This run uses the ASAP7 PDK with modified .lib files. The gates' delay, capacitance and power values were changed, so the results differ from those of the original ASAP7. The other PDK files (.lef, .gds, wire RC) are unchanged.

### config.mk
export PLATFORM = asap7
export DESIGN_NAME = any1_memstage
export DESIGN_NICKNAME = d
export VERILOG_FILES = /design/src/rtl/any1_pkg.sv /design/src/rtl/any1_mem_align.sv /design/src/rtl/any1_memstage.sv
export SDC_FILE = /design/constraint.sdc
export NUM_CORES = 1
export LEC_CHECK = 0
export BC_NLDM_LIB_FILES = /design/modified/asap7sc7p5t_AO_RVT_FF_nldm_211120.lib /design/modified/asap7sc7p5t_INVBUF_RVT_FF_nldm_220122.lib /design/modified/asap7sc7p5t_OA_RVT_FF_nldm_211120.lib /design/modified/asap7sc7p5t_SIMPLE_RVT_FF_nldm_211120.lib /design/modified/asap7sc7p5t_SEQ_RVT_FF_nldm_220123.lib
export BUFFER_PORTS_ARGS = -buffer_cell BUFx2_ASAP7_75t_R
export CORE_UTILIZATION = 54
export CORNER = BC
export CTS_BUF_LIST = BUFx4_ASAP7_75t_R
export CTS_CLUSTER_SIZE = 20
export DETAILED_ROUTE_END_ITERATION = 8
export PLACE_DENSITY = 0.89
export SYNTH_ARGS = -nofsm -noshare
export SYNTH_HDL_FRONTEND = slang
export SYNTH_SLANG_ARGS = --single-unit
export TNS_END_PERCENT = 20
### constraint.sdc
# times in ps, capacitances in fF
create_clock -name clk -period 360 [get_ports clk]
set_input_delay 36 -clock clk [delete_from_list [all_inputs] [get_ports clk]]
set_output_delay 36 -clock clk [all_outputs]
set_load 0.5 [all_outputs]
### src/rtl/any1_pkg.sv
// Shared types and bus constants for the any1 load/store path.
package any1_pkg;

    localparam int unsigned BUS_DW   = 64;
    localparam int unsigned BUS_SELW = 8;
    localparam int unsigned BUS_AW   = 32;
    localparam int unsigned TAG_W    = 6;

    typedef enum logic [1:0] {
        MS_BYTE  = 2'd0,
        MS_WYDE  = 2'd1,
        MS_TETRA = 2'd2,
        MS_OCTA  = 2'd3
    } MemSize;

    typedef struct packed {
        logic              we;
        MemSize            size;
        logic              sgn;
        logic [BUS_AW-1:0] ea;
        logic [BUS_DW-1:0] data;
        logic [TAG_W-1:0]  tag;
    } MemReq;

    typedef struct packed {
        logic [BUS_DW-1:0] data;
        logic [TAG_W-1:0]  tag;
        logic              err;
    } MemResp;

    // Unshifted byte-lane mask for an access of the given size.
    function automatic logic [BUS_SELW-1:0] size_mask(input MemSize s);
        logic [BUS_SELW-1:0] m;
        unique case (s)
            MS_BYTE:  m = 8'h01;
            MS_WYDE:  m = 8'h03;
            MS_TETRA: m = 8'h0F;
            default:  m = 8'hFF;
        endcase
        return m;
    endfunction

endpackage

### src/rtl/any1_mem_align.sv
// Byte-lane alignment: lane masks and shifted store data, plus load merge and extension.
module any1_mem_align
    import any1_pkg::*;
(
    input  logic [2:0]            i_off,
    input  MemSize                i_size,
    input  logic                  i_signed,
    input  logic [BUS_DW-1:0]     i_st_data,
    input  logic [BUS_DW-1:0]     i_ld_lo,
    input  logic [BUS_DW-1:0]     i_ld_hi,
    output logic [2*BUS_SELW-1:0] o_mask,
    output logic                  o_split,
    output logic [BUS_DW-1:0]     o_st_lo,
    output logic [BUS_DW-1:0]     o_st_hi,
    output logic [BUS_DW-1:0]     o_ld_data
);

    logic [5:0]          w_shamt;
    logic [2*BUS_DW-1:0] w_st_wide;
    logic [2*BUS_DW-1:0] w_raw;

    assign w_shamt   = {i_off, 3'b000};
    assign o_mask    = {8'h00, size_mask(i_size)} << i_off;
    assign o_split   = |o_mask[15:8];

    // Store data spread over two beats; the upper half is only used when split.
    assign w_st_wide = {64'h0, i_st_data} << w_shamt;
    assign o_st_lo   = w_st_wide[63:0];
    assign o_st_hi   = w_st_wide[127:64];

    assign w_raw     = {i_ld_hi, i_ld_lo} >> w_shamt;

    always_comb begin
        o_ld_data = '0;
        unique case (i_size)
            MS_BYTE:  o_ld_data = {{56{i_signed & w_raw[7]}},  w_raw[7:0]};
            MS_WYDE:  o_ld_data = {{48{i_signed & w_raw[15]}}, w_raw[15:0]};
            MS_TETRA: o_ld_data = {{32{i_signed & w_raw[31]}}, w_raw[31:0]};
            default:  o_ld_data = w_raw[63:0];
        endcase
    end

endmodule

### src/rtl/any1_memstage.sv
// Load/store bus sequencer: one op in flight, one or two bus beats, response with tag.
module any1_memstage
    import any1_pkg::*;
#(
    parameter int unsigned TMO_CYCLES = 255
) (
    input  logic                clk,
    input  logic                rst_n,
    input  logic                req_valid,
    output logic                req_ready,
    input  logic                req_we,
    input  logic [1:0]          req_size,
    input  logic                req_signed,
    input  logic [BUS_AW-1:0]   req_ea,
    input  logic [BUS_DW-1:0]   req_data,
    input  logic [TAG_W-1:0]    req_tag,
    output logic                resp_valid,
    input  logic                resp_ready,
    output logic [BUS_DW-1:0]   resp_data,
    output logic [TAG_W-1:0]    resp_tag,
    output logic                resp_err,
    output logic                cyc_o,
    output logic                stb_o,
    output logic                we_o,
    output logic [BUS_SELW-1:0] sel_o,
    output logic [BUS_AW-1:0]   adr_o,
    output logic [BUS_DW-1:0]   dat_o,
    input  logic                ack_i,
    input  logic                err_i,
    input  logic [BUS_DW-1:0]   dat_i
);

    localparam logic [7:0] TMO_LAST = 8'(TMO_CYCLES - 1);

    typedef enum logic [2:0] {StIdle, StBeat1, StGap, StBeat2, StResp} state_e;

    state_e              r_state, w_state_d;
    MemReq               r_req;
    MemResp              r_resp;
    logic [BUS_DW-1:0]   r_lo;
    logic [7:0]          r_timer;

    logic                w_stb, w_done, w_tmo, w_end, w_bad, w_err_final, w_to_resp;
    logic [2*BUS_SELW-1:0] w_mask;
    logic                w_split;
    logic [BUS_DW-1:0]   w_st_lo, w_st_hi, w_ld_lo, w_ld_hi, w_ld_data;
    logic [BUS_AW-1:0]   w_adr1;

    assign w_stb       = (r_state == StBeat1) || (r_state == StBeat2);
    assign w_done      = w_stb & (ack_i | err_i);
    assign w_tmo       = w_stb & ~(ack_i | err_i) & (r_timer == TMO_LAST);
    assign w_end       = w_done | w_tmo;
    assign w_bad       = (w_stb & err_i) | w_tmo;
    assign w_err_final = r_resp.err | w_bad;
    assign w_to_resp   = (r_state != StResp) && (w_state_d == StResp);
    assign w_adr1      = {r_req.ea[31:3], 3'b000};

    // Second beat merges the stored first-beat word with the live bus data.
    assign w_ld_lo = (r_state == StBeat2) ? r_lo  : dat_i;
    assign w_ld_hi = (r_state == StBeat2) ? dat_i : '0;

    any1_mem_align u_align (
        .i_off     (r_req.ea[2:0]),
        .i_size    (r_req.size),
        .i_signed  (r_req.sgn),
        .i_st_data (r_req.data),
        .i_ld_lo   (w_ld_lo),
        .i_ld_hi   (w_ld_hi),
        .o_mask    (w_mask),
        .o_split   (w_split),
        .o_st_lo   (w_st_lo),
        .o_st_hi   (w_st_hi),
        .o_ld_data (w_ld_data)
    );

    always_ff @(posedge clk) begin
        if (!rst_n) begin
            r_state <= StIdle;
        end else begin
            r_state <= w_state_d;
        end
    end

    always_comb begin
        w_state_d = r_state;
        unique case (r_state)
            StIdle:  if (req_valid) w_state_d = StBeat1;
            StBeat1: if (w_end) w_state_d = (w_bad || !w_split) ? StResp : StGap;
            StGap:   w_state_d = StBeat2;
            StBeat2: if (w_end) w_state_d = StResp;
            StResp:  if (resp_ready) w_state_d = StIdle;
            default: w_state_d = StIdle;
        endcase
    end

    always_ff @(posedge clk) begin
        if (!rst_n) begin
            r_req   <= '0;
            r_resp  <= '0;
            r_lo    <= '0;
            r_timer <= '0;
        end else begin
            if (r_state == StIdle && req_valid) begin
                r_req.we   <= req_we;
                r_req.size <= MemSize'(req_size);
                r_req.sgn  <= req_signed;
                r_req.ea   <= req_ea;
                r_req.data <= req_data;
                r_req.tag  <= req_tag;
                r_resp.err <= 1'b0;
            end
            r_timer <= (w_stb && !w_end) ? r_timer + 8'd1 : 8'd0;
            if (r_state == StBeat1 && w_end) begin
                r_lo <= dat_i;
            end
            if (w_end) begin
                r_resp.err <= w_err_final;
            end
            if (w_to_resp) begin
                r_resp.data <= (r_req.we || w_err_final) ? '0 : w_ld_data;
                r_resp.tag  <= r_req.tag;
            end
        end
    end

    always_comb begin
        req_ready  = (r_state == StIdle);
        cyc_o      = w_stb;
        stb_o      = w_stb;
        we_o       = w_stb & r_req.we;
        sel_o      = '0;
        adr_o      = '0;
        dat_o      = '0;
        if (r_state == StBeat1) begin
            sel_o = w_mask[7:0];
            adr_o = w_adr1;
            dat_o = r_req.we ? w_st_lo : '0;
        end else if (r_state == StBeat2) begin
            sel_o = w_mask[15:8];
            adr_o = w_adr1 + 32'd8;
            dat_o = r_req.we ? w_st_hi : '0;
        end
        resp_valid = (r_state == StResp);
        resp_data  = resp_valid ? r_resp.data : '0;
        resp_tag   = resp_valid ? r_resp.tag  : '0;
        resp_err   = resp_valid & r_resp.err;
    end

endmodule

### asap7_excerpts/config.mk
# From asap7/config.mk (excerpt)
# A value set with ?= is a default, which the design's own settings replace.
export DONT_USE_CELLS          = *x1p*_ASAP7* *xp*_ASAP7*
export DONT_USE_CELLS          += SDF* ICG*
export IO_PLACER_H             ?= M4
export IO_PLACER_V             ?= M5
export MIN_ROUTING_LAYER       ?= M2
export MIN_CLK_ROUTING_LAYER   ?= M4
export MAX_ROUTING_LAYER       ?= M7
### asap7_excerpts/tech.lef
# From asap7/lef/asap7_tech_1x_201209.lef (excerpt)
LAYER M2
  TYPE ROUTING ;
  DIRECTION HORIZONTAL ;
  WIDTH 0.018 ;
  PITCH 0.045 0.036 ;
END M2
LAYER M3
  TYPE ROUTING ;
  DIRECTION VERTICAL ;
  PITCH 0.036 ;
  WIDTH 0.018 ;
END M3
LAYER M4
  TYPE ROUTING ;
  DIRECTION HORIZONTAL ;
  PITCH 0.048 ;
  WIDTH 0.024 ;
END M4
LAYER M5
  TYPE ROUTING ;
  DIRECTION VERTICAL ;
  PITCH 0.048 ;
  WIDTH 0.024 ;
END M5
LAYER M6
  TYPE ROUTING ;
  DIRECTION HORIZONTAL ;
  PITCH 0.064 ;
  WIDTH 0.032 ;
END M6
LAYER M7
  TYPE ROUTING ;
  DIRECTION VERTICAL ;
  PITCH 0.064 ;
  WIDTH 0.032 ;
  TYPE ROUTING ;
  DIRECTION VERTICAL ;
END M7
# From asap7/lef/asap7sc7p5t_28_R_1x_220121a.lef (excerpt)
SITE asap7sc7p5t
  CLASS CORE ;
  SIZE 0.054 BY 0.270 ;
END asap7sc7p5t
### asap7_excerpts/setRC.tcl
# From asap7/setRC.tcl (excerpt)
# kohm/um and fF/um, for estimates until the routed wires are extracted.
set_layer_rc -layer M2 -resistance 4.62311E-02 -capacitance 1.84542E-01
set_layer_rc -layer M3 -resistance 3.63251E-02 -capacitance 1.53955E-01
set_layer_rc -layer M4 -resistance 2.03083E-02 -capacitance 1.89434E-01
set_layer_rc -layer M5 -resistance 1.93005E-02 -capacitance 1.71593E-01
set_layer_rc -layer M6 -resistance 1.18619E-02 -capacitance 1.76146E-01
set_layer_rc -layer M7 -resistance 1.25311E-02 -capacitance 1.47030E-01
set_wire_rc -signal -resistance 3.23151E-02 -capacitance 1.73323E-01
set_wire_rc -clock -resistance 5.13971E-02 -capacitance 1.44549E-01
### asap7_excerpts/modified/cells.lib
/* modified .lib: these are not the original PDK's values */
/* An excerpt, not the whole library; the values are the modified ones that the flow read. Cells:
   for some kinds of gate, the type with the most total area after synthesis (run 1). Some cells of
   the worst setup path after layout (run 1) are included. Some of that path's arcs have their delay
   table, with only the index points near the path's slews and loads. The other tables are samples,
   cut to their first index points. All files have the units and conditions of the first. Everything
   else is left out. */
/* /design/modified/asap7sc7p5t_AO_RVT_FF_nldm_211120.lib (modified) */
library (asap7sc7p5t_AO_RVT_FF_nldm_211120) {
  delay_model : table_lookup;
  capacitive_load_unit (1,ff);
  leakage_power_unit : "1pW";
  time_unit : "1ps";
  voltage_unit : "1V";
  input_threshold_pct_fall : 50;
  input_threshold_pct_rise : 50;
  nom_voltage : 0.77;
  output_threshold_pct_fall : 50;
  output_threshold_pct_rise : 50;
  slew_lower_threshold_pct_fall : 10;
  slew_lower_threshold_pct_rise : 10;
  slew_upper_threshold_pct_fall : 90;
  slew_upper_threshold_pct_rise : 90;
  lu_table_template (delay_template_7x7_x1) {
    variable_1 : input_net_transition;
    variable_2 : total_output_net_capacitance;
  }
  power_lut_template (power_template_7x7_x1) {
    variable_1 : input_transition_time;
    variable_2 : total_output_net_capacitance;
  }
  cell (AO21x1_ASAP7_75t_R) {
    area : 0.08748;
    leakage_power () {
      value : 56.5904;
    }
    pin (Y) {
      direction : output;
      function : "(A1 * A2) + (B)";
      timing () {
        related_pin : "A1";
        timing_sense : positive_unate;
        timing_type : combinational;
        cell_rise (delay_template_7x7_x1) {
          index_1 ("5, 10, 20");
          index_2 ("0.72, 1.44, 2.88");
          values ( \
            "9.72135, 11.5147, 14.7269", \
            "10.4135, 12.2098, 15.4178", \
            "11.5596, 13.3888, 16.6308" \
          );
        }
      }
      internal_power () {
        related_pin : "B";
        when : "(!A1 * !A2)";
        rise_power (power_template_7x7_x1) {
          index_1 ("5, 10");
          index_2 ("0.72, 1.44");
          values ( \
            "0.166914, 0.174767", \
            "0.1589, 0.165361" \
          );
        }
      }
    }
    pin (A1) {
      direction : input;
      capacitance : 0.533207;
    }
    pin (A2) {
      direction : input;
      capacitance : 0.545389;
    }
    pin (B) {
      direction : input;
      capacitance : 0.545638;
    }
  }
}
/* /design/modified/asap7sc7p5t_INVBUF_RVT_FF_nldm_220122.lib (modified) */
library (asap7sc7p5t_INVBUF_RVT_FF_nldm_211120) {
  lu_table_template (delay_template_7x7_x1) {
    variable_1 : input_net_transition;
    variable_2 : total_output_net_capacitance;
  }
  cell (BUFx2_ASAP7_75t_R) {
    area : 0.0729;
    leakage_power () {
      value : 67.8433;
    }
    pin (Y) {
      direction : output;
      function : "A";
    }
    pin (A) {
      direction : input;
      capacitance : 0.594353;
    }
  }
  cell (BUFx3_ASAP7_75t_R) {
    area : 0.08748;
    pin (Y) {
      direction : output;
      function : "A";
      timing () {
        related_pin : "A";
        timing_sense : positive_unate;
        timing_type : combinational;
        cell_fall (delay_template_7x7_x1) {
          index_1 ("5, 10, 20");
          index_2 ("2.88, 5.76");
          values ( \
            "10.4771, 12.5416", \
            "11.7046, 13.7639", \
            "14.0458, 16.109" \
          );
        }
      }
    }
    pin (A) {
      direction : input;
      capacitance : 0.714318;
    }
  }
  cell (INVx1_ASAP7_75t_R) {
    area : 0.04374;
    leakage_power () {
      value : 20.222;
    }
    pin (Y) {
      direction : output;
      function : "!A";
      timing () {
        related_pin : "A";
        timing_sense : negative_unate;
        timing_type : combinational;
        cell_rise (delay_template_7x7_x1) {
          index_1 ("5, 10, 20");
          index_2 ("0.72, 1.44");
          values ( \
            "4.01549, 5.54232", \
            "5.15819, 6.84248", \
            "6.77535, 9.01259" \
          );
        }
      }
    }
    pin (A) {
      direction : input;
      capacitance : 0.74525;
    }
  }
}
/* /design/modified/asap7sc7p5t_OA_RVT_FF_nldm_211120.lib (modified) */
library (asap7sc7p5t_OA_RVT_FF_nldm_211120) {
  lu_table_template (delay_template_7x7_x1) {
    variable_1 : input_net_transition;
    variable_2 : total_output_net_capacitance;
  }
  power_lut_template (power_template_7x7_x1) {
    variable_1 : input_transition_time;
    variable_2 : total_output_net_capacitance;
  }
  cell (OA211x2_ASAP7_75t_R) {
    area : 0.11664;
    leakage_power () {
      value : 107.673;
    }
    pin (Y) {
      direction : output;
      function : "(A1 * B * C) + (A2 * B * C)";
      timing () {
        related_pin : "A1";
        timing_sense : positive_unate;
        timing_type : combinational;
        cell_rise (delay_template_7x7_x1) {
          index_1 ("5, 10");
          index_2 ("1.44, 2.88");
          values ( \
            "15.1, 17.3499", \
            "16.2074, 18.3826" \
          );
        }
      }
      internal_power () {
        related_pin : "C";
        when : "(!A1 * A2 * B)";
        rise_power (power_template_7x7_x1) {
          index_1 ("5, 10, 20");
          index_2 ("1.44, 2.88, 5.76");
          values ( \
            "0.256383, 0.263086, 0.273402", \
            "0.254006, 0.260481, 0.270886", \
            "0.251055, 0.256525, 0.259716" \
          );
        }
      }
    }
    pin (A1) {
      direction : input;
      capacitance : 0.584459;
    }
    pin (A2) {
      direction : input;
      capacitance : 0.616053;
    }
    pin (B) {
      direction : input;
      capacitance : 0.471978;
    }
    pin (C) {
      direction : input;
      capacitance : 0.483042;
    }
  }
}
/* /design/modified/asap7sc7p5t_SIMPLE_RVT_FF_nldm_211120.lib (modified) */
library (asap7sc7p5t_SIMPLE_RVT_FF_nldm_250407) {
  lu_table_template (delay_template_7x7) {
    variable_1 : input_net_transition;
    variable_2 : total_output_net_capacitance;
  }
  cell (AND2x2_ASAP7_75t_R) {
    area : 0.08748;
    cell_leakage_power : 53.9198;
    leakage_power () {
      value : 53.9198;
    }
    pin (Y) {
      direction : output;
      function : "(A * B)";
    }
    pin (A) {
      direction : input;
      capacitance : 0.639046;
    }
    pin (B) {
      direction : input;
      capacitance : 0.652022;
    }
  }
  cell (AND3x1_ASAP7_75t_R) {
    area : 0.08748;
    pin (Y) {
      direction : output;
      function : "(A * B * C)";
      timing () {
        related_pin : "B";
        timing_sense : positive_unate;
        timing_type : combinational;
        cell_rise (delay_template_7x7) {
          index_1 ("5, 10, 20");
          index_2 ("0.72, 1.44");
          values ( \
            "23.3138, 26.934", \
            "24.6289, 28.2387", \
            "27.2152, 30.8451" \
          );
        }
      }
    }
    pin (A) {
      direction : input;
      capacitance : 0.738254;
    }
    pin (B) {
      direction : input;
      capacitance : 0.692065;
    }
    pin (C) {
      direction : input;
      capacitance : 0.729321;
    }
  }
  cell (MAJx2_ASAP7_75t_R) {
    area : 0.13122;
    cell_leakage_power : 72.8107;
    leakage_power () {
      value : 72.8107;
    }
    pin (Y) {
      direction : output;
      function : "(A * B) + (A * C) + (B * C)";
      timing () {
        related_pin : "A";
        timing_sense : positive_unate;
        timing_type : combinational;
        cell_rise (delay_template_7x7) {
          index_1 ("5, 10, 20");
          index_2 ("1.44, 2.88, 5.76");
          values ( \
            "22.4394, 25.911, 31.8501", \
            "24.3896, 27.8559, 33.7805", \
            "28.2475, 31.7035, 37.6142" \
          );
        }
      }
    }
    pin (A) {
      direction : input;
      capacitance : 0.673291;
    }
    pin (B) {
      direction : input;
      capacitance : 1.27571;
    }
    pin (C) {
      direction : input;
      capacitance : 1.0986;
    }
  }
  cell (NAND2x1_ASAP7_75t_R) {
    area : 0.08748;
    cell_leakage_power : 62.7996;
    leakage_power () {
      value : 62.7996;
    }
    pin (Y) {
      direction : output;
      function : "(!A) + (!B)";
      timing () {
        related_pin : "A";
        timing_sense : negative_unate;
        timing_type : combinational;
        cell_rise (delay_template_7x7) {
          index_1 ("10, 20, 40");
          index_2 ("0.72, 1.44");
          values ( \
            "11.5546, 14.0321", \
            "15.122, 18.0698", \
            "20.2858, 24.0743" \
          );
        }
      }
    }
    pin (A) {
      direction : input;
      capacitance : 1.20846;
    }
    pin (B) {
      direction : input;
      capacitance : 1.21022;
    }
  }
  cell (NOR2x1_ASAP7_75t_R) {
    area : 0.08748;
    cell_leakage_power : 33.0285;
    leakage_power () {
      value : 33.0285;
    }
    pin (Y) {
      direction : output;
      function : "(!A * !B)";
      timing () {
        related_pin : "A";
        timing_sense : negative_unate;
        timing_type : combinational;
        cell_rise (delay_template_7x7) {
          index_1 ("5, 10, 20");
          index_2 ("0.72, 1.44, 2.88");
          values ( \
            "6.31528, 8.07355, 11.5125", \
            "7.44964, 9.26403, 12.7202", \
            "8.91106, 11.0743, 14.9147" \
          );
        }
      }
    }
    pin (A) {
      direction : input;
      capacitance : 1.01318;
    }
    pin (B) {
      direction : input;
      capacitance : 1.0269;
    }
  }
  cell (OR2x2_ASAP7_75t_R) {
    area : 0.08748;
    cell_leakage_power : 56.6035;
    leakage_power () {
      value : 56.6035;
    }
    pin (Y) {
      direction : output;
      function : "(A) + (B)";
    }
    pin (A) {
      direction : input;
      capacitance : 0.488001;
    }
    pin (B) {
      direction : input;
      capacitance : 0.486236;
    }
  }
  cell (OR3x1_ASAP7_75t_R) {
    area : 0.08748;
    pin (Y) {
      direction : output;
      function : "(A) + (B) + (C)";
      timing () {
        related_pin : "A";
        timing_sense : positive_unate;
        timing_type : combinational;
        cell_fall (delay_template_7x7) {
          index_1 ("5, 10");
          index_2 ("0.72, 1.44, 2.88");
          values ( \
            "23.2188, 26.5269, 32.0134", \
            "24.8075, 28.1032, 33.5981" \
          );
        }
      }
    }
    pin (A) {
      direction : input;
      capacitance : 0.555641;
    }
    pin (B) {
      direction : input;
      capacitance : 0.521209;
    }
    pin (C) {
      direction : input;
      capacitance : 0.549328;
    }
  }
  cell (TIELOx1_ASAP7_75t_R) {
    area : 0.04374;
    cell_leakage_power : 0.683103;
    leakage_power () {
      value : 0.683103;
    }
    pin (L) {
      direction : output;
      function : "0";
    }
  }
  cell (XOR2x2_ASAP7_75t_R) {
    area : 0.16038;
    cell_leakage_power : 118.29;
    leakage_power () {
      value : 118.29;
    }
    pin (Y) {
      direction : output;
      function : "(A * !B) + (!A * B)";
      timing () {
        related_pin : "A";
        timing_sense : non_unate;
        timing_type : combinational;
        cell_rise (delay_template_7x7) {
          index_1 ("5, 10");
          index_2 ("1.44, 2.88");
          values ( \
            "21.8279, 24.2709", \
            "23.2145, 25.6613" \
          );
        }
      }
    }
    pin (A) {
      direction : input;
      capacitance : 0.955993;
    }
    pin (B) {
      direction : input;
      capacitance : 1.03847;
    }
  }
}
/* /design/modified/asap7sc7p5t_SEQ_RVT_FF_nldm_220123.lib (modified) */
library (asap7sc7p5t_SEQ_RVT_FF_nldm_220123) {
  lu_table_template (delay_template_7x7) {
    variable_1 : input_net_transition;
    variable_2 : total_output_net_capacitance;
  }
  power_lut_template (passive_power_template_7x1) {
    variable_1 : input_transition_time;
  }
  cell (DFFHQNx1_ASAP7_75t_R) {
    area : 0.2916;
    leakage_power () {
      value : 132.614;
    }
    pin (QN) {
      direction : output;
      function : "IQN";
      timing () {
        related_pin : "CLK";
        timing_sense : non_unate;
        timing_type : rising_edge;
        cell_fall (delay_template_7x7) {
          index_1 ("10, 20, 40");
          index_2 ("0.72, 1.44, 2.88");
          values ( \
            "37.7955, 41.7952, 48.2664", \
            "40.8363, 44.8371, 51.3015", \
            "45.2404, 49.2288, 55.6918" \
          );
        }
      }
    }
    pin (CLK) {
      direction : input;
      capacitance : 0.605532;
      internal_power () {
        when : "(!D * !QN)";
        fall_power (passive_power_template_7x1) {
          index_1 ("5, 10, 20");
          values ( \
            "1.08761, 1.07883, 1.07101" \
          );
        }
      }
    }
    pin (D) {
      direction : input;
      capacitance : 0.720766;
    }
    ff (IQN,IQNN) {
      clocked_on : "CLK";
      next_state : "!D";
    }
  }
}
Results with the modified .lib:
# After elaboration in Yosys (flattened, before gate mapping)
# Index checks and enable logic that the tools add are counted.
# classes
addsub,2
n_eq_ne,9
shifts,3
muxes,23
n_bitwise,14
n_reduce_logical,14
# op_table
op,n
$mux 64,8
$pmux 64 s3,1
$shl 64x6->128,1
$shr 128x6->64,1
$mux 32,2
$add 32x4->32 const B,1
$pmux 8 s3,1
$mux 8,2
$shl 8x3->16,1
$mux 3,5
$pmux 3 s5,1
$and 1x1->1,9
$add 8x1->8 const B,1
$eq 8x8->1 const B,1
$reduce_or 8->1,1
$eq 3x2->1 const B,2
$eq 3x3->1 const B,2
$mux 6,1
$logic_and 1x1->1,4
$or 1x1->1,4
$eq 3x1->1 const B,1
$logic_not 3->1,1
$logic_or 1x1->1,3
$ne 3x3->1 const B,1
other kinds (8),10
# word_totals
regBits,252
in_bits,176
output_inout_bits,180
elab_cells,77

# Depth between registers and ports, before layout
# Gate-level depths: netlist (run 1).
# logic_depth
depth_word,11
depth_mapped,12
ltp_nobuf,7

# Cells and area by module
# From an unflattened synthesis (run 1), not the netlist that was laid out.
# hier_totals
cells_unflattened,2758
area_unflattened_um2,311.093
# modules_own_cells
module,n_inst,cells_each,area_per_inst_um2,seq_area_each_um2
any1_memstage,1,1579,196.363,73.483
any1_mem_align,1,1179,114.730,0.000

# Worst setup path after synthesis (run 1)
# Ideal clock, no wire load.
# synth_timing
kind,flip-flop to output port
startpoint,register r_req[73] (netlist bit)
endpoint,output port adr_o[27]
arrival_ps,367.8
t_required_ps,324.0
slack_ps,-43.8
stages_incl_launch_ff,9
n_path_buf,1
path_cell_list,DFFHQNx1 -> OR5x1 -> OR4x1 -> OR5x1 -> OR5x1 -> BUFx3 -> OR4x1 -> XOR2x2 -> AND2x4
# synth_via
elab_chain_len,3
# synth_rtl
item,line_no,text
from (decl),any1_memstage.sv:38,MemReq r_req;
$add 32x4->32,any1_memstage.sv:140,adr_o = w_adr1 + 32'd8;
$mux 32,any1_memstage.sv:138,end else if (r_state == StBeat2) begin
$mux 32,any1_memstage.sv:134,if (r_state == StBeat1) begin
to (decl),any1_memstage.sv:26,"output logic [BUS_AW-1:0] adr_o,"
# No other way between the ends.

# Final worst setup path (run 1)
# layout_timing
startpoint,register r_state[1]
endpoint,output port adr_o[26]
# layout_via
elab_chain_len,3
elab_cells_between_ends,4
cone_classes,eq/ne (2); mux (2)
# layout_rtl
item,line_no,text
from (decl),any1_memstage.sv:37,"state_e r_state, w_state_d;"
from (signal assigned),any1_memstage.sv:78,r_state <= StIdle;
from (signal assigned),any1_memstage.sv:80,r_state <= w_state_d;
$eq 3x2->1,any1_memstage.sv:138,
$mux 32,any1_memstage.sv:138,
$mux 32 (*),any1_memstage.sv:134,
# Mark *: on every way between the ends. The rest lies on a longest branch, timed or not.

# Cells and area after synthesis (run 1), for the excerpt's cell types
# synth_cell_usage
lib_cell,n,total_area_um2
DFFHQNx1,252,73.483
OA211x2,310,36.158
AO21x1,253,22.132
BUFx2,291,21.214
NAND2x1,213,18.633
NOR2x1,128,11.197
AND2x2,123,10.760
INVx1,219,9.579
OR2x2,94,8.223
AND3x1,78,6.823
OR3x1,38,3.324
XOR2x2,8,1.283
MAJx2,3,0.394
BUFx3,1,0.087
TIELOx1,1,0.044
other types (19),482,57.518
all cells,2494,280.855

# Cell delays on the worst setup path of the routed design (run 1)
# With extracted wires. A load is pins plus wire; the timer also models wire resistance, so a delay can differ from the table's value at that load.
# layout_launch
kind,flip-flop to output port
launch_clk_at_ps,56.8
# layout_arcs
lib_cell,arc,edges,wire_delay_in_ps,in_slew_ps,fanout,load_fF,cell_delay_ps
DFFHQNx1,CLK -> QN,rise -> fall,0.0,10.4,2,1.52,42.2
OR5x1,E -> Y,fall -> fall,0.2,20.0,2,1.65,48.6
OR4x1,D -> Y,fall -> fall,0.2,21.4,2,1.37,39.4
OR5x1,D -> Y,fall -> fall,0.1,17.8,2,1.51,47.2
OR5x1,A -> Y,fall -> fall,0.2,20.7,1,0.81,37.3
BUFx3,A -> Y,fall -> fall,0.1,15.5,4,4.51,13.7
BUFx6f,A -> Y,fall -> fall,1.2,9.8,4,3.36,10.2
OR3x1,A -> Y,fall -> fall,0.2,4.9,2,2.15,29.1
NAND2x1,A -> Y,fall -> rise,0.2,21.5,1,1.08,17.0
AND3x1,B -> Y,rise -> rise,0.1,19.8,1,1.27,29.9
BUFx2,A -> Y,rise -> rise,0.2,19.2,1,1.14,12.4
# layout_capture
arrival_ps,386.5
t_required_ps,324.0
slack_ps,-62.5

Results with the modified .lib:
==> impl_metrics.json, run 1 <==
{
  "tns_ps": -515,
  "crit_cells": 10,
  "synthTopCellsByArea": "DFFHQNx1 26%, OA211x2 13%, AO21x1 7.9%",
  "crit_path_start": "r_state[1]",
  "place.gp.congestion": 0.656,
  "drive_above_1_share_pct": 48.1,
  "synth-seq-cells": 252,
  "startpoint_type": "flip-flop",
  "ff2ff_setup_slack_ps": 33,
  "endpoint_kind": "output pin",
  "rsz0062_at_grt": "true",
  "finalHoldViolCount": 0,
  "drt_wl_total_um": 8860,
  "synth_commonest_cells": "310 x OA211x2, 291 x BUFx2, 253 x AO21x1",
  "slew_headroom_pct": 36.1,
  "final.min_clock_period_ps": 423,
  "die_w_um": 24.8,
  "route.detailed.drc": 0,
  "crit_fanout": 4,
  "pwr-share-clk_pct": 23.7,
  "drt-initial-drc-count": 1302,
  "yosysMostFrequentCell": "OA211x2",
  "syn_avg_cell_area_um2": 0.113,
  "wl_m4_um": 1880,
  "drv_cap": 0,
  "hold-worst-slack_ps": 2.02,
  "cts_sinks": 252,
  "num_rows": 84,
  "synth_top_area_cell": "DFFHQNx1",
  "sequentialPowerShare_pct": 45.2,
  "final_max_slew_viol_count": 0,
  "crit_type": "reg2out",
  "p_switching_mw": 1.14,
  "arrival_ps": 387,
  "worst_path_largest_cell_delay_ps": 49,
  "internal_power_mw": 2.87,
  "r2r_end": "r_resp[15]",
  "leakage_nw": 166,
  "nFillCells": 2590,
  "htreeDepth": 2,
  "tightest_slew_ps": 204,
  "hp-class": "in2reg",
  "cts_buffers": 47,
  "cts_root_buf": "BUFx4",
  "power_frac_comb_pct": 31.1,
  "viasPerCell": 8.86,
  "grt_max_degree": 107,
  "outcome": "finished with violations",
  "period_share_pct": 117,
  "detail_route.wl_per_cell_um": 2.91,
  "m2Wirelength_um": 2720,
  "instances_no_fill": 3041,
  "setup_viol": 24,
  "n_antenna_cell": 0,
  "ys_types": 34,
  "crit_buf_inv": 3,
  "first_global_vias": 23300,
  "clockBufferDepth": 3,
  "syn_area_um2": 281,
  "synth_ff_type": "DFFHQNx1",
  "dp_cells": 2796,
  "crit_chain": "OR5x1 > OR4x1 > OR5x1 > OR5x1 > BUFx3 > BUFx6f > OR3x1 > NAND2x1 > AND3x1 > BUFx2",
  "worst_slack_ps": -62.5,
  "hpwl_um": 6430,
  "drtPass1Iterations": 5,
  "syn_to_final_growth_pct": 13.0,
  "dpl-instance-area_um2": 297,
  "io_buffers": 352,
  "p_sw_share_pct": 28.3,
  "grt_remaining_overflow": 0,
  "final_area_um2": 317,
  "m3_length_um": 3750,
  "place_worst_setup_slack_ps": -2.60,
  "syn_inst": 2494,
  "synth_seq_area_share_pct": 26.2,
  "crit_path_end": "adr_o[26]",
  "insertion_delay_ps": 59,
  "initial_core_util_pct": 54.5,
  "fin_nets": 3018,
  "violations": "setup timing",
  "critical_path.slowest_cell": "OR5x1",
  "path_clk_slew_ps": 11,
  "yosysTopAreaCellShare_pct": 26.2,
  "die_area_um2": 615,
  "grt_pass1_wl_um": 12900,
  "dr_total_vias": 26900,
  "cp_top_family": "simple AND/OR/NAND/NOR gates",
  "reg2reg_from": "r_req[70]",
  "core_um2": 516,
  "cts_tree": "done",
  "crit_required_ps": 324,
  "grt_use_total_pct": 16.4,
  "async_reset_ff_share_pct": 0,
  "peakVddDrop_mv": 3.38,
  "die_y_um": 24.8,
  "max_clock_freq_ghz": 2.37,
  "cpMostUsedCell": "OR5x1",
  "powerDensity_mw_per_mm2": 12600,
  "r2r_cells": 8,
  "ios": 356,
  "finalClockSkew_ps": 5.56,
  "postRouteAntennaNets": 0,
  "synth_warnings": 1
}
-- worst reg2reg max path: cells and delay by family (launching register included) --
family,cells,stage delay [ps]
simple gates,1,51
compound gates,5,161
buf+inv,2,32
flops,1,78
-- sequential cells by signal, summed over array words and instances (netlist names) --
signal   count
r_resp      71
r_timer      8
r_req      106
r_state      3
r_lo        64
-- cell usage in the layout (no fill, tap or decap), types with 2 or more instances in the layout --
master    instances
AOI211x1          8
TIELOx1           3
AND4x1           32
NAND2x1         211
AND3x1           77
AO222x2          14
XOR2x2            8
MAJx2             3
OAI21x1          62
AND2x4            2
OA22x2            2
OR4x1            22
BUFx3            66
BUFx4            66
BUFx2           509
OA211x2         310
AO21x1          253
OA31x2            2
OR2x2            94
OAI22x1           2
DFFHQNx1        249
INVx2            14
BUFx6f           14
NAND2x2           2
OA21x2          146
INVx1           218
AND2x2          122
AO32x1           71
DFFHQNx3          2
OR3x1            37
OR5x1             5
AOI21x1          32
NOR2x1          128
AO221x1          78
-- cell type report --
class / instances / area (µm²) / share of cell area (%)
inverters: 219 / 9.59 / 3.02
well taps: 168 / 4.90 / 1.54
repair buffers: 589 / 44.9 / 14.2
flip-flops and latches: 252 / 73.6 / 23.2
clock buffers: 66 / 6.74 / 2.12
multi-input cells: 1730 / 177 / 55.7
tie cells: 3 / 0.131 / 0.0413
clock inverters: 14 / 0.831 / 0.262
-- power groups by stage --
stage	clock (mW)	combinational [mW]	sequential [mW]
2_1_floorplan	0	1.01	1.84
3_3_place_gp	0	1.15	1.85
3_5_place_dp	0	1.17	1.86
4_1_cts	0.947	1.21	1.81
5_1_grt	0.986	1.27	1.82
6_report	0.952	1.25	1.81
-- kinds of logic (layout without fill, tap and decap cells) --
logic type	after synthesis	in the layout	synth area share (%)
other cells	1	3	0.0156
simple gates	734	734	23.2
buf+inv	511	888	11.0
flops	252	252	26.2
fa+ha+maj	3	3	0.140
compound gates	985	985	39.0
xor+xnor	8	8	0.457
-- metal layers --
layer	global-route usage (%)	part of all wire (%)	vias up
M1	-	-	9591
M6	0.0408	0.16	2
M3	29.2	42	3272
M7	0.0818	0.023	-
M5	4.55	5.5	21
M4	9.49	21	560
M2	37.7	31	13500
-- per-stage QoR --
stage | power (mW) | util [%]
finish | 4.01 | 61.5
global route | 4.07 | 61.5
CTS | 3.97 | 61.3
detailed placement | 3.02 | 57.7
global placement | 3.01 | 57.7
floorplan | 2.85 | -
-- timing repair --
item | in CTS | in global routing
setup buffers | 2 | 3
hold buffers | 146 | 14
resized for setup | 2 | 8
setup endpoints to repair | 11 | 12
pin swaps | 5 | 11
hold endpoints to repair | 102 | 14
-- worst min-delay path by stage --
stage / start / end / depth (start not counted)
after global routing: dat_i[46] / r_lo[46] / 3
after global placement: r_resp[22] / r_resp[22] / 2
after floorplan: resp_ready / r_state[2] / 2
after detailed placement: r_resp[22] / r_resp[22] / 2
after CTS: dat_i[49] / r_lo[49] / 3
final: dat_i[32] / r_lo[32] / 3
(Power assumes the default switching activity.)
==> run 2: changes to the inputs <==
--- a/config.mk
+++ b/config.mk
@@ -11,3 +11,3 @@
 export CORNER = BC
-export CTS_BUF_LIST = BUFx4_ASAP7_75t_R
+export CTS_BUF_LIST = BUFx8_ASAP7_75t_R
 export CTS_CLUSTER_SIZE = 20
--- a/constraint.sdc
+++ b/constraint.sdc
@@ -4,2 +4,2 @@
 set_output_delay 36 -clock clk [all_outputs]
-set_load 0.5 [all_outputs]
+set_load 1 [all_outputs]
Results with the modified .lib:
==> impl_metrics.json, run 2 (same netlist as run 1, synthesis figures left out) <==
{
  "sequentialPowerShare_pct": 45.8,
  "fin_nets": 2940,
  "finalHoldViolCount": 0,
  "regArea_um2": 73.6,
  "num_rows": 84,
  "outcome": "finished with violations",
  "io_buffers": 352,
  "leakage_nw": 164,
  "core_um2": 516,
  "hold-worst-slack_ps": 1.33,
  "cts_sinks": 252,
  "pwr-share-clk_pct": 23.1,
  "mostFrequentLayoutCells": "441 x BUFx2, 310 x OA211x2, 253 x AO21x1, 249 x DFFHQNx1, 226 x INVx1",
  "die_w_um": 24.8,
  "final_util_pct": 60.6,
  "m2Wirelength_um": 2720,
  "final_area_um2": 312,
  "setup_viol": 12,
  "die_area_um2": 615,
  "drive_above_1_share_pct": 46.3,
  "final.min_clock_period_ps": 420,
  "die_y_um": 24.8,
  "p_switching_mw": 1.13,
  "period_share_pct": 117,
  "grt_pass1_wl_um": 12700,
  "violations": "setup timing",
  "p_sw_share_pct": 28.6,
  "reg_top3": "r_req (106), r_resp (71), r_lo (64)",
  "internal_power_mw": 2.83,
  "hpwl_um": 6370,
  "wl_m4_um": 1850,
  "cts_root_buf": "BUFx8",
  "peakVddDrop_mv": 4.60,
  "postRouteAntennaNets": 0,
  "instances_no_fill": 2956,
  "dpl-instance-area_um2": 298,
  "grt_use_total_pct": 16.1,
  "dp_cells": 2796,
  "power_frac_comb_pct": 31.1,
  "crit_type": "reg2out",
  "syn_to_final_growth_pct": 11.3,
  "final_max_slew_viol_count": 0,
  "powerDensity_mw_per_mm2": 12700,
  "ios": 356,
  "drtPass1Iterations": 9,
  "endpoint_kind": "output pin",
  "htreeDepth": 1,
  "largest-register": "r_req",
  "n_antenna_cell": 0,
  "grt_remaining_overflow": 0,
  "insertion_delay_ps": 51,
  "rsz0062_at_grt": "true",
  "grt_max_degree": 107,
  "viasPerCell": 8.93,
  "slew_headroom_pct": 22.1,
  "final_common_cell": "BUFx2",
  "drt-initial-drc-count": 1325,
  "drv_cap": 0,
  "largest_reg_flops": 106,
  "drt_wl_total_um": 8690,
  "nFillCells": 2598,
  "multi_input_area_um2": 177,
  "finalClockSkew_ps": 3.88,
  "startpoint_type": "flip-flop",
  "m3_length_um": 3660,
  "crit_required_ps": 324,
  "path_clk_slew_ps": 10,
  "arrival_ps": 384,
  "worst_slack_ps": -60.2,
  "hp-class": "in2reg",
  "first_global_vias": 22600,
  "ff2ff_setup_slack_ps": 44,
  "initial_core_util_pct": 54.5,
  "route.detailed.drc": 0,
  "cts_tree": "done",
  "dr_total_vias": 26400,
  "clockBufferDepth": 3,
  "place.gp.congestion": 0.663,
  "crit_fanout": 4,
  "detail_route.wl_per_cell_um": 2.94,
  "tightest_slew_ps": 249,
  "max_clock_freq_ghz": 2.38,
  "cts_buffers": 31
}
==> run 2: changes by cell type in the layout (fill, tap and decap cells not counted), sizes merged <==
cell  delta
BUF     -97
INV     +12
==> run 2: power by group through the flow <==
| stage | clock network (mW) | logic, mW | registers, mW |
|---|---|---|---|
| 6_report | 0.915 | 1.24 | 1.82 |
| 4_1_cts | 0.915 | 1.20 | 1.81 |
| 2_1_floorplan | 0 | 1.02 | 1.84 |
| 3_5_place_dp | 0 | 1.17 | 1.86 |
| 5_1_grt | 0.947 | 1.26 | 1.82 |
| 3_3_place_gp | 0 | 1.16 | 1.85 |
==> run 2: layout make-up <==
type,instances,area share [%]
Tap cell,168,1.57
Inverter,219,3.07
Timing Repair Buffer,527,13.0
Clock buffer,31,1.74
Multi-Input combinational cell,1730,56.6
Sequential cell,252,23.5
Tie cell,3,0.0420
Clock inverter,26,0.499
==> run 2: repair_timing <==
action,CTS,global route
hold endpoints to repair,89,3
hold buffers,89,3
pin swaps,11,1
setup endpoints to repair,10,14
gates resized for setup,4,6
setup buffers,7,4
==> run 2: path summary, 6_finish.rpt <==
path	start	to	depth (start not counted)
worst max-delay path	r_req[74]	adr_o[26]	11
worst min-delay path	dat_i[11]	r_lo[11]	2
worst max register to register	r_state[2]	r_resp[32]	7
worst min register to register	r_resp[20]	r_resp[20]	2
==> run 2: routing by layer <==
layer / GRT usage (%) / part of all wire [%]
M7: 0 / 0
M6: 0 / 0.16
M5: 4.16 / 5.1
M4: 8.76 / 21
M3: 28.8 / 42
M2: 37.7 / 31
==> run 2: worst max-delay path, cell delays in order, from the launching register on <==
cell	delay, ps
DFFHQNx1	42
OR5x1	44
BUFx3	12
OR4x1	37
OR5x1	42
OR5x1	43
BUFx3	15
BUFx6f	10
OR3x1	29
NAND2x1	17
AND3x1	28
BUFx2	12
==> run 2: stage by stage <==
stage	total power [mW]	setup slack [ps]	setup TNS, ps
after floorplan	2.86	-36.0	-143
after global routing	4.03	-67.1	-516
final	3.97	-60.2	-440
after global placement	3.01	-7.40	-18.8
after CTS	3.93	-51.0	-335
after detailed placement	3.03	-9.91	-26.2
